$ cat src/rtl/seq_1010_generator.sv
// Burst generator for the serial pattern 1010, either chained (overlapping) or
// separated by a 00 gap, with a valid/ready output and a per-pattern marker.
module seq_1010_generator (
  input  logic       clk,
  input  logic       reset,
  input  logic       start,
  input  logic [3:0] reps,
  input  logic       overlap,
  input  logic       out_ready,
  output logic       out,
  output logic       out_valid,
  output logic       mark,
  output logic       busy,
  output logic       done,
  output logic [3:0] sent_count,
  output logic [2:0] state_dbg
);

  typedef enum logic [2:0] {
    IDLE = 3'd0,
    B1   = 3'd1,
    B0   = 3'd2,
    B1B  = 3'd3,
    B0B  = 3'd4,
    GAP0 = 3'd5,
    GAP1 = 3'd6,
    DONE = 3'd7
  } state_e;

  state_e     state_q, state_d;
  logic [3:0] reps_q, reps_d;
  logic       ovl_q, ovl_d;
  logic [3:0] cnt_q, cnt_d;
  logic       out_q, out_d;
  logic       valid_q, valid_d;
  logic       mark_q, mark_d;
  logic       busy_q, busy_d;
  logic       done_q, done_d;

  // Handshake: a bit moves on a rising edge with out_valid=1 and out_ready=1.
  // out_valid never drops without a transfer, and out/mark are stable while
  // out_valid=1 and out_ready=0 because the state only moves on a transfer.
  always_comb begin
    state_d = state_q;
    reps_d  = reps_q;
    ovl_d   = ovl_q;
    cnt_d   = cnt_q;
    case (state_q)
      IDLE: begin
        if (start) begin
          cnt_d = 4'd0;
          if (reps != 4'd0) begin
            reps_d  = reps;
            ovl_d   = overlap;
            state_d = B1;
          end else begin
            state_d = DONE;
          end
        end
      end
      B1:   if (out_ready) state_d = B0;
      B0:   if (out_ready) state_d = B1B;
      B1B:  if (out_ready) state_d = B0B;
      B0B: begin
        if (out_ready) begin
          cnt_d = cnt_q + 4'd1;
          if (cnt_d == reps_q)  state_d = DONE;
          else if (ovl_q)       state_d = B1B;
          else                  state_d = GAP0;
        end
      end
      GAP0: if (out_ready) state_d = GAP1;
      GAP1: if (out_ready) state_d = B1;
      DONE: state_d = IDLE;
      default: state_d = IDLE;
    endcase

    // Outputs are decoded from the next state so they register with it.
    out_d   = (state_d == B1) || (state_d == B1B);
    valid_d = (state_d == B1) || (state_d == B0) || (state_d == B1B) ||
              (state_d == B0B) || (state_d == GAP0) || (state_d == GAP1);
    mark_d  = (state_d == B0B);
    busy_d  = valid_d;
    done_d  = (state_d == DONE);
  end

  always_ff @(posedge clk) begin
    if (reset) begin
      state_q <= IDLE;
      reps_q  <= 4'd0;
      ovl_q   <= 1'b0;
      cnt_q   <= 4'd0;
      out_q   <= 1'b0;
      valid_q <= 1'b0;
      mark_q  <= 1'b0;
      busy_q  <= 1'b0;
      done_q  <= 1'b0;
    end else begin
      state_q <= state_d;
      reps_q  <= reps_d;
      ovl_q   <= ovl_d;
      cnt_q   <= cnt_d;
      out_q   <= out_d;
      valid_q <= valid_d;
      mark_q  <= mark_d;
      busy_q  <= busy_d;
      done_q  <= done_d;
    end
  end

  assign out        = out_q;
  assign out_valid  = valid_q;
  assign mark       = mark_q;
  assign busy       = busy_q;
  assign done       = done_q;
  assign sent_count = cnt_q;
  assign state_dbg  = state_q;

endmodule

$ cat config.mk
export PLATFORM = ihp-sg13g2
export DESIGN_NAME = seq_1010_generator
export DESIGN_NICKNAME = d
export VERILOG_FILES = /design/src/rtl/seq_1010_generator.sv
export SDC_FILE = /design/constraint.sdc
export NUM_CORES = 1
export LEC_CHECK = 0
export BUFFER_PORTS_ARGS = -buffer_cell sg13g2_buf_2
export CAP_MARGIN = 0
export CELL_PAD_IN_SITES_DETAIL_PLACEMENT = 2
export CELL_PAD_IN_SITES_GLOBAL_PLACEMENT = 2
export CORE_MARGIN = 20
export CORE_UTILIZATION = 28
export DETAILED_ROUTE_END_ITERATION = 7
export PLACE_DENSITY = 0.75
export RECOVER_POWER = 50
export SLEW_MARGIN = 20
export SYNTH_ARGS = -nofsm -noshare
export SYNTH_HDL_FRONTEND = slang
export SYNTH_SLANG_ARGS = --single-unit
$ cat constraint.sdc
create_clock -name clk -period 2.31 [get_ports clk]
set_input_delay 0.5775 -clock clk [delete_from_list [all_inputs] [get_ports clk]]
set_output_delay 0.5775 -clock clk [all_outputs]
set_load 0.01 [all_outputs]
==> run metrics, run 1 <==
status finished clean; Yosys top cell area share 47.79%; Yosys top cell by area dfrbpq_1; Crit path arrival time 1580 ps; n_diodes 0; Lkg Pwr approximately 220 nW; post-synthesis register bit count 16; CTS clk-pin slew, worst paths 40 ps; FF+latch area between 700 and 800 sq um; Slew Limit Fails 0; post-layout util 35.39%; Overflow after GRT 0; Crit. End Element flip-flop; GRT Util Overall 3.671%; Post CTS Setup Buffer Count 0; Synth Warn # 1; Final Cycle Share 65.57%; FMAX 660.2 MHz; synth top area cells dfrbpq_1 48%, nor2_1 5.3%, o21ai_1 4.4%; multi-input logic area ~770 sq um; Post-Place Cells 135; Num Clock Sinks 16; Least-Margin Pin Slew 290.1 ps; share of cells above drive strength 1 9.286%; final worst-path setup slack 795.4 ps; Post-DRT Antenna Nets 0; Cells after Synth 102; TritonCTS clock tree done; row count 19; post-route non-filler standard cell count 140; Req. time, crit path between 2000 and 2500 ps; top-count cell post-synth dfrbpq_1; min cycle time layout between 1500 and 2000 ps; Most used DFF post-synth dfrbpq_1; worst-skew pair later-pin latency ~180 ps; Initial Utilization 29.92%; TritonCTS Buffers 5; vias 784; Port Buffers 20; Worst Hold Class reg2reg; Setup TNS 0 ps; initial drt markers 47; Fill cells approximately 400; max-fanout violation count 0; CTS H-tree depth 2; first-pass GRT wire length 5443 um; pre-CTS setup slack around 640 ps; IO Count 21; antenna violations before repair 0; WL/cell 24.01 um; GPL Wtd Cong around 0.47; total of max-cap violations 0; average size of a mapped cell 16.08 sq um; Area Growth Syn to Fin 18.25%; peak supply drop 1398 uV; # Taps 0; clock buffer depth 2; pin count of the biggest net entering global routing 9; RSZ-0062 raised after global routing false; Vias/cell 5.600; PostCTS Resize Cnt 0; critical path class in2reg; CP Launch Type primary input; Die Ht 116.5 um; final setup violation count 0; post-DP HPWL 2790 um; list of most frequent post-synthesis cells 16 x dfrbpq_1, 12 x nor2_1, 8 x o21ai_1, 7 x a21oi_1, 7 x nor2b_1; Synth cell types 27; area of the die between 10000 and 15000 sq um; sequential share of the synthesized area 47.79%; final wirelength 3362 um; Placeable Area 5481 sq um; die width 116.5 um; Pwr Density 316.3 nW/um^2; Post-Synthesis Cell Area 1640 sq um; critical path fanouts, max 8; nets 151; vias in the first global route 846; root buffer cell buf_4; Slew Limit Headroom 88.43%; Residual DRC 0; clk_skew 3.057 ps; # hold bufs at CTS 0; drt pass-1 iters 2; Fin. Hold Viols 0
## state kept, by name (all words and copies together) (netlist names)
register,count
reps_q,4
sent_count,4
state_dbg,3
busy,1
done,1
mark,1
out,1
ovl_q,1
## metal layers
layer | wire length, um | GRT usage [%] | vias up
Metal3 | 1328 | 5.252 | 0
Metal5 | 0 | 0 | -
Metal4 | 0 | 0 | 0
Metal1 | - | - | 437
Metal2 | 2034 | 10.07 | 347
## through the flow
| stage | hold WS [ps] | power, W | area (sq um) |
|---|---|---|---|
| final | 316.3 | 0.0006134 | 1940 |
| after global routing | 360.6 | 0.0006414 | 1940 |
| after CTS | 320.1 | 0.0006254 | 1967 |
| after detailed placement | 308.8 | 0.0004803 | 1894 |
| after global placement | 306.1 | 0.0004782 | 1894 |
| after floorplan | 286.7 | 0.0004554 | 1749 |
## worst max-delay path, stage by stage
cell and delay, ps:
buf_1 60, buf_1 160, nand3_1 290, nor2_1 120
a221oi_1 150, nor3_1 160, nor3_2 60
## kinds of logic after synthesis
family,count (synthesis),synth area share (%)
and+or+nand+nor,49,27.66
AOI/OAI and AO/OA,22,13.49
DFF,16,47.79
buffers and inverters,8,4.646
xor gates and xnor gates,3,2.655
muxes,3,3.319
other,1,0.4425
## cell usage in the layout, fill, tap and decap left out, types with 3 or more instances in the layout
| cell type | n |
|---|---|
| buf_1 | 17 |
| dfrbpq_1 | 16 |
| tiehi | 16 |
| nor2_1 | 13 |
| o21ai_1 | 8 |
| nor2b_1 | 7 |
| a21oi_1 | 7 |
| buf_2 | 7 |
| nand3_1 | 6 |
| nand2b_1 | 6 |
| buf_4 | 5 |
| a22oi_1 | 4 |
| and3_1 | 3 |
| nand2_1 | 3 |
| mux2_1 | 3 |
| nand4_1 | 3 |
## final timing paths
| check | from | end | slack, ps | cells after the start |
|---|---|---|---|---|
| setup / recovery | out_ready | busy | 800 | 7 |
| hold / removal | reps_q[2] | reps_q[2] | 320 | 2 |
| setup reg to reg | state_dbg[0] | busy | 920 | 6 |
| hold reg to reg | reps_q[2] | reps_q[2] | 320 | 2 |
## power by group
part	switching (W)	total, W	internal [W]
clock	0.0000615	0.000141	0.0000791
sequential	0.00000820	0.000402	0.000394
combinational	0.0000417	0.0000703	0.0000286
total	0.000111	0.000613	0.000502
## final cells by class
class | instances | area share (%)
Sequential cell | 16 | 40.41
Tie cell | 16 | 5.987
Inverter | 2 | 0.5613
Timing Repair Buffer | 24 | 9.635
Clock buffer | 5 | 3.742
Multi-Input combinational cell | 77 | 39.66
Power figures use the tool's default switching activity.
==> run 2: changes to the inputs <==
Settings changed: ABC_AREA from default to 1, PLACE_DENSITY 0.75 to 0.8.
Clock period 2.31 ns to 1.27 ns, I/O delays scaled along.
==> run metrics, run 2 <==
status finished clean (unchanged); Internal 0.0009778 W (was 0.0005017 W); sequential share of the synthesized area 45.19% (was 47.79%); CTS H-tree depth 2 (unchanged); # hold bufs at CTS 0 (unchanged); antenna violations before repair 0 (unchanged); max-fanout violation count 0 (unchanged); post-synthesis compound-gate area fraction 8.891% (was 13.49%); average size of a mapped cell 13.55 sq um (was 16.08 sq um); Fill cells 438 (was 401); Largest stage delay, worst path 210 ps (was 290 ps); drt pass-1 iters 4 (was 2); Overflow after GRT 0 (unchanged); Worst Hold Class reg2reg (unchanged); list of most frequent post-synthesis cells 22 x nand2_1, 18 x inv_1, 16 x dfrbpq_1 (was 16 x dfrbpq_1, 12 x nor2_1, 8 x o21ai_1, 7 x a21oi_1, 7 x nor2b_1); Most used DFF post-synth dfrbpq_1 (unchanged); CP delay by family, top simple AND/OR/NAND/NOR gates (unchanged); Crit path arrival time 1320 ps (was 1580 ps); min cycle time layout around 1300 ps; mux contribution to synthesized area 0% (was 3.319%); area of the die 14090 sq um (was 13580 sq um); Residual DRC 0 (unchanged); WL/cell 23.54 um (was 24.01 um); TritonCTS clock tree done (unchanged); RSZ-0062 raised after global routing true (was false); Vias/cell 5.365 (was 5.600); Final Cycle Share between 90% and 100%; die width 118.7 um (was 116.5 um); Num Clock Sinks 16 (unchanged); total of max-cap violations 0 (unchanged); root buffer cell buf_4 (unchanged); GRT Util Overall 4.151% (was 3.671%); simple-gate share of the synthesized area 37.76% (was 27.66%); vias 971 (was 784); nets 192 (was 151); first-pass GRT wire length 6357 um (was 5443 um); Placeable Area 5915 sq um (was 5481 sq um); Die Ht 118.7 um (was 116.5 um); Comb power frac 18.7% (was 11.5%); Post-Synthesis Cell Area 1735 sq um (was 1640 sq um); XOR/XNOR Fraction of Synth Area 0.8368% (was 2.655%); # Taps 0 (unchanged); power share of the clock group 20.7% (was 23.0%); Fin Hold WS 315.0 ps (was 316.3 ps); Area Growth Syn to Fin 26.88% (was 18.25%); CP Launch Type flip-flop (was primary input); dpl cell area 2054 sq um (was 1894 sq um); Slew Limit Headroom 91.36% (was 88.43%); Yosys top cell area share 45.19% (was 47.79%); Pwr Density 575.7 nW/um^2 (was 316.3 nW/um^2); pin count of the biggest net entering global routing 9 (unchanged); Port Buffers 20 (unchanged); IO Count 21 (unchanged); initial drt markers 25 (was 47); sequential power share 60.5% (was 65.6%); clk_skew 6.221 ps (was 3.057 ps); post-DP HPWL 3242 um (was 2790 um); post-synthesis register bit count 16 (unchanged); GPL Wtd Cong 0.5064 (was 0.4662); CTS clk-pin slew, worst paths 40 ps (about the same); most numerous cell on the critical path nand2_2 (was buf_1); critical path class reg2reg (was in2reg); final setup violation count 0 (unchanged); Fin. Hold Viols 0 (unchanged); clock buffer depth 2 (unchanged); Crit. End Element flip-flop (unchanged); Yosys top cell by area dfrbpq_1 (unchanged); Post-DRT Antenna Nets 0 (unchanged); critical path fanouts, max 5 (was 8); vias in the first global route 995 (was 846); final wirelength 4260 um (was 3362 um); Synth Warn # 1 (unchanged); TritonCTS Buffers 5 (unchanged); Lkg Pwr 233.2 nW (was 220.5 nW); Least-Margin Pin Slew 216.7 ps (was 290.1 ps); Sw Share 22.81% (was 18.18%); slowest CP cell dfrbpq_2 (was nand3_1); share of cells above drive strength 1 25.97% (was 9.286%); Req. time, crit path 1340 ps (was 2370 ps); CP Buf/Inv Count 1 (was 2); top-count cell post-synth nand2_1 (was dfrbpq_1); commonest cells after routing, fill and taps aside 20 x buf_1, 18 x nand2_1, 17 x inv_1 (was 17 x buf_1, 16 x dfrbpq_1, 16 x tiehi); Slew Limit Fails 0 (unchanged); post-layout util 37.21% (was 35.39%); most common cell after layout, fill and taps aside buf_1 (unchanged); Synth cell types 22 (was 27); synth top area cells dfrbpq_1 45%, nand2_1 9.2%, nand2_2 6.9% (was dfrbpq_1 48%, nor2_1 5.3%, o21ai_1 4.4%); worst-skew pair later-pin latency 190 ps (was 180 ps); worst-path cell chain nand3_1 > nand2_2 > nand2_2 > nand2_2 > nand2_2 > nand2_2 > nand2b_2 > nand2_2 > and2_2 > buf_1 > nor2b_1 > nor2_1 (was buf_1 > buf_1 > nand3_1 > nor2_1 > a221oi_1 > nor3_1 > nor3_2); n_diodes 0 (unchanged); final std cell area, no fill 2201 sq um (was 1940 sq um); peak supply drop 5311 uV (was 1398 uV); FMAX around 800 MHz; Net Sw Power 0.0002890 W (was 0.0001115 W); largest family of logic cells by synthesized area simple AND/OR/NAND/NOR gates (unchanged); row count 20 (was 19); Cells after Synth 128 (was 102); Initial Utilization 29.33% (was 29.92%)
[run 2: power by group through the flow]
stage | clock [W] | sequential (W) | combinational [W]
after floorplan | 0 | 0.000772 | 0.000134
after global placement | 0 | 0.000769 | 0.000209
after detailed placement | 0 | 0.000772 | 0.000220
after CTS | 0.000275 | 0.000764 | 0.000222
after global routing | 0.000294 | 0.000772 | 0.000267
final | 0.000263 | 0.000767 | 0.000237
[run 2: worst min-delay path: cells and delay by family, from the launching register on]
family                 cells  cell delay (ps)
AO/OA/AOI/OAI              1               60
buffers and inverters      1               40
flip-flops                 1              180
[run 2: path summary, 6_finish.rpt]
| check | startpoint | endpoint | slack [ps] | cells after the start |
|---|---|---|---|---|
| max | sent_count[1] | busy | 20 | 12 |
| min | reps_q[0] | reps_q[0] | 320 | 2 |
| max reg2reg | sent_count[1] | busy | 20 | 12 |
| min reg2reg | reps_q[0] | reps_q[0] | 320 | 2 |
[run 2: through the flow]
step / setup TNS [ps] / std cells / setup slack (ps) / total power, W
6_report: 0 / 181 / 15.43 / 0.001267
2_1_floorplan: 0 / 143 / 153.6 / 0.0009060
3_3_place_gp: 0 / 168 / 47.32 / 0.0009783
5_1_grt: -169.4 / 181 / -79.49 / 0.001333
4_1_cts: 0 / 173 / 4.642 / 0.001261
3_5_place_dp: 0 / 168 / 0.5684 / 0.0009919
[run 2: area by class of cell]
cell class | count | area [sq um] | area share, %
multi-input cells | 91 | 841.9 | 38.25
flip-flops and latches | 16 | 789.3 | 35.86
repair buffers | 35 | 281.2 | 12.78
tie cells | 16 | 116.1 | 5.276
inverters | 18 | 99.79 | 4.534
clock buffers | 5 | 72.58 | 3.298
[run 2: per-layer routing]
| metal | global-route usage, % | wire [um] | vias up |
|---|---|---|---|
| Metal2 | 11.48 | 2595 | 450 |
| Metal4 | 0 | 47 | 0 |
| Metal1 | - | - | 513 |
| Metal3 | 5.864 | 1617 | 8 |
| Metal5 | 0 | 0 | - |
[run 2: repair_timing]
| action | CTS | global route |
|---|---|---|
| pin swaps | 0 | 12 |
| setup buffers | 0 | 8 |
| setup endpoints to repair | 1 | 4 |
| gates resized for setup | 1 | 9 |
| endpoints found under the hold margin | 0 | 0 |
[run 2: kinds of logic (layout without fill, tap and decap cells)]
kind of cell / count (synthesis) / after routing
AND/OR/NAND/NOR: 74 / 74
flip-flops: 16 / 16
AO/OA/AOI/OAI: 16 / 16
other: 1 / 16
XOR/XNOR: 1 / 1
buffers and inverters: 20 / 58
==> run 3: changes to the inputs <==
Settings changed: PLACE_DENSITY 0.8 to default, PLACE_DENSITY_LB_ADDON from default to 0.05.
==> run metrics, run 3 (synthesis gave the netlist of run 2 again) <==
Internal 0.0009733 W (was 0.0009778 W); clk_skew 4.204 ps (was 6.221 ps); Crit. End Element flip-flop (unchanged); nets 188 (was 192); final std cell area, no fill 2192 sq um (was 2201 sq um); crit path from sent_count[0] (was sent_count[1]); peak supply drop 5728 uV (was 5311 uV); reg2reg start sent_count[0] (was sent_count[1]); min cycle time layout 1196 ps (was 1255 ps); DR WL Metal4 0 um (was 47 um); Sw Share 22.78% (was 22.81%); sequential power share 60.9% (was 60.5%); DRT Metal2 WL 2085 um (was 2595 um); Vias/cell 5.130 (was 5.365); RSZ-0062 raised after global routing true (unchanged); reg2reg path depth 14 (was 12); Metal3 routed WL 1867 um (was 1617 um); antenna violations before repair 0 (unchanged); IO Count 21 (unchanged); Worst Setup EP busy (unchanged); critical path fanouts, max 5 (unchanged); pre-CTS setup slack 12.33 ps (was 0.5684 ps); Die Ht 118.7 um (unchanged); Pwr Density 575.2 nW/um^2 (was 575.7 nW/um^2); area of the die 14090 sq um (unchanged); TritonCTS clock tree done (unchanged); Comb power frac 17.7% (was 18.7%); Port Buffers 20 (unchanged); final wirelength 3953 um (was 4260 um); Residual DRC 0 (unchanged); Num Clock Sinks 16 (unchanged); Overflow after GRT 0 (unchanged); FMAX 835.9 MHz (was 797.1 MHz); Net Sw Power 0.0002873 W (was 0.0002890 W); RR Endpoint busy (unchanged); Placeable Area 5915 sq um (unchanged); initial drt markers 53 (was 25); Final Cycle Share 94.19% (was 98.79%); Slew Limit Fails 0 (unchanged); post-DP HPWL 3197 um (was 3242 um); Fill cells 442 (was 438); Lkg Pwr 233.0 nW (was 233.2 nW); total of max-cap violations 0 (unchanged); commonest cells after routing, fill and taps aside 17 x inv_1, 17 x nand2_1, 16 x nand2_2, 16 x tiehi (was 20 x buf_1, 18 x nand2_1, 17 x inv_1); Least-Margin Pin Slew 202.3 ps (was 216.7 ps); n_diodes 0 (unchanged); CP Launch Type flip-flop (unchanged); Setup TNS 0 ps (unchanged); Fin. Hold Viols 0 (unchanged); CTS H-tree depth 2 (unchanged); # hold bufs at CTS 0 (unchanged); Initial Utilization 29.33% (unchanged); first-pass GRT wire length 6307 um (was 6357 um); pin count of the biggest net entering global routing 8 (was 9); TritonCTS Buffers 5 (unchanged); max-fanout violation count 0 (unchanged); drt pass-1 iters 2 (was 4); share of cells above drive strength 1 29.38% (was 25.97%); clock buffer depth 2 (unchanged); row count 20 (unchanged); WL/cell 22.33 um (was 23.54 um); power share of the clock group 21.4% (was 20.7%); final worst-path setup slack 73.72 ps (was 15.43 ps); GPL Wtd Cong 0.4868 (was 0.5064); status finished clean (unchanged); Post-DRT Antenna Nets 0 (unchanged); Slew Limit Headroom 91.93% (was 91.36%); vias 908 (was 971); die width 118.7 um (unchanged); flop2flop setup slack 70 ps (was 20 ps); CTS clk-pin slew, worst paths 40 ps (about the same); Area Growth Syn to Fin 26.36% (was 26.88%); root buffer cell buf_4 (unchanged); Crit path arrival time 1270 ps (was 1320 ps); critical path class reg2reg (unchanged); dpl cell area 2054 sq um (unchanged); Req. time, crit path 1350 ps (was 1340 ps); GRT Util Overall 4.151% (unchanged); final setup violation count 0 (unchanged); # Taps 0 (unchanged); Worst Hold Class in2reg (was reg2reg); worst-skew pair later-pin latency 190 ps (about the same); vias in the first global route 1024 (was 995)
==> run 3: timing repair <==
item                       CTS  global route
resized for setup            0            13
setup buffers                0             4
setup endpoints to repair    0             4
==> run 3: worst max-delay path, stage by stage (launching register included) <==
cell and delay (ps):
dfrbpq_2 220, nand2_2 110, nor2_2 70, nand2b_1 90, nand2_2 60, nand2_2 50, nand2_2 30, nand2_2 70
nand2b_2 40, nand2_2 40, and2_2 110, nor2_2 80, nand2_2 50, nand2_2 30, nor2_2 30
==> run 3: power groups by stage <==
stage	Sequential, W	Combinational (W)	Clock, W
floorplan	0.000772	0.000134	0
global placement	0.000771	0.000212	0
detailed placement	0.000773	0.000217	0
CTS	0.000766	0.000219	0.000279
global route	0.000774	0.000255	0.000299
finish	0.000768	0.000224	0.000270
==> run 3: layer usage <==
| metal | part of all wire [%] | track usage, % | up-vias |
|---|---|---|---|
| Metal5 | 0 | 0 | - |
| Metal4 | 0 | 0 | 0 |
| Metal3 | 47 | 6.986 | 0 |
| Metal2 | 53 | 9.983 | 411 |
| Metal1 | - | - | 497 |
==> run 3: worst min path at each step <==
stage / from / to / slack (ps) / cells past startpoint
CTS: reset / state_dbg[1] / 300 / 2
floorplan: reps_q[0] / reps_q[0] / 270 / 2
finish: reset / state_dbg[1] / 300 / 2
detailed placement: reps_q[0] / reps_q[0] / 300 / 2
global placement: reps_q[0] / reps_q[0] / 290 / 2
global route: reset / state_dbg[1] / 300 / 2
==> run 3: area by class of cell <==
cell class                      count  area [sq um]  share of cell area, %
Tie cell                           16         116.1                  5.298
Clock buffer                        5         72.58                  3.311
Inverter                           18         99.79                  4.553
Sequential cell                    16         791.1                  36.09
Timing Repair Buffer               31         259.5                  11.84
Multi-Input combinational cell     91         852.8                  38.91
==> run 3: through the flow <==
step / cells / util, % / hold slack, ps / power [W]
final: 177 / 37.06 / 300.7 / 0.001261
after global routing: 177 / 37.06 / 295.8 / 0.001327
after CTS: 173 / 35.95 / 295.4 / 0.001264
after detailed placement: 168 / 34.72 / 298.1 / 0.0009908
after global placement: 168 / 34.72 / 292.5 / 0.0009828
after floorplan: 143 / - / 273.0 / 0.0009060
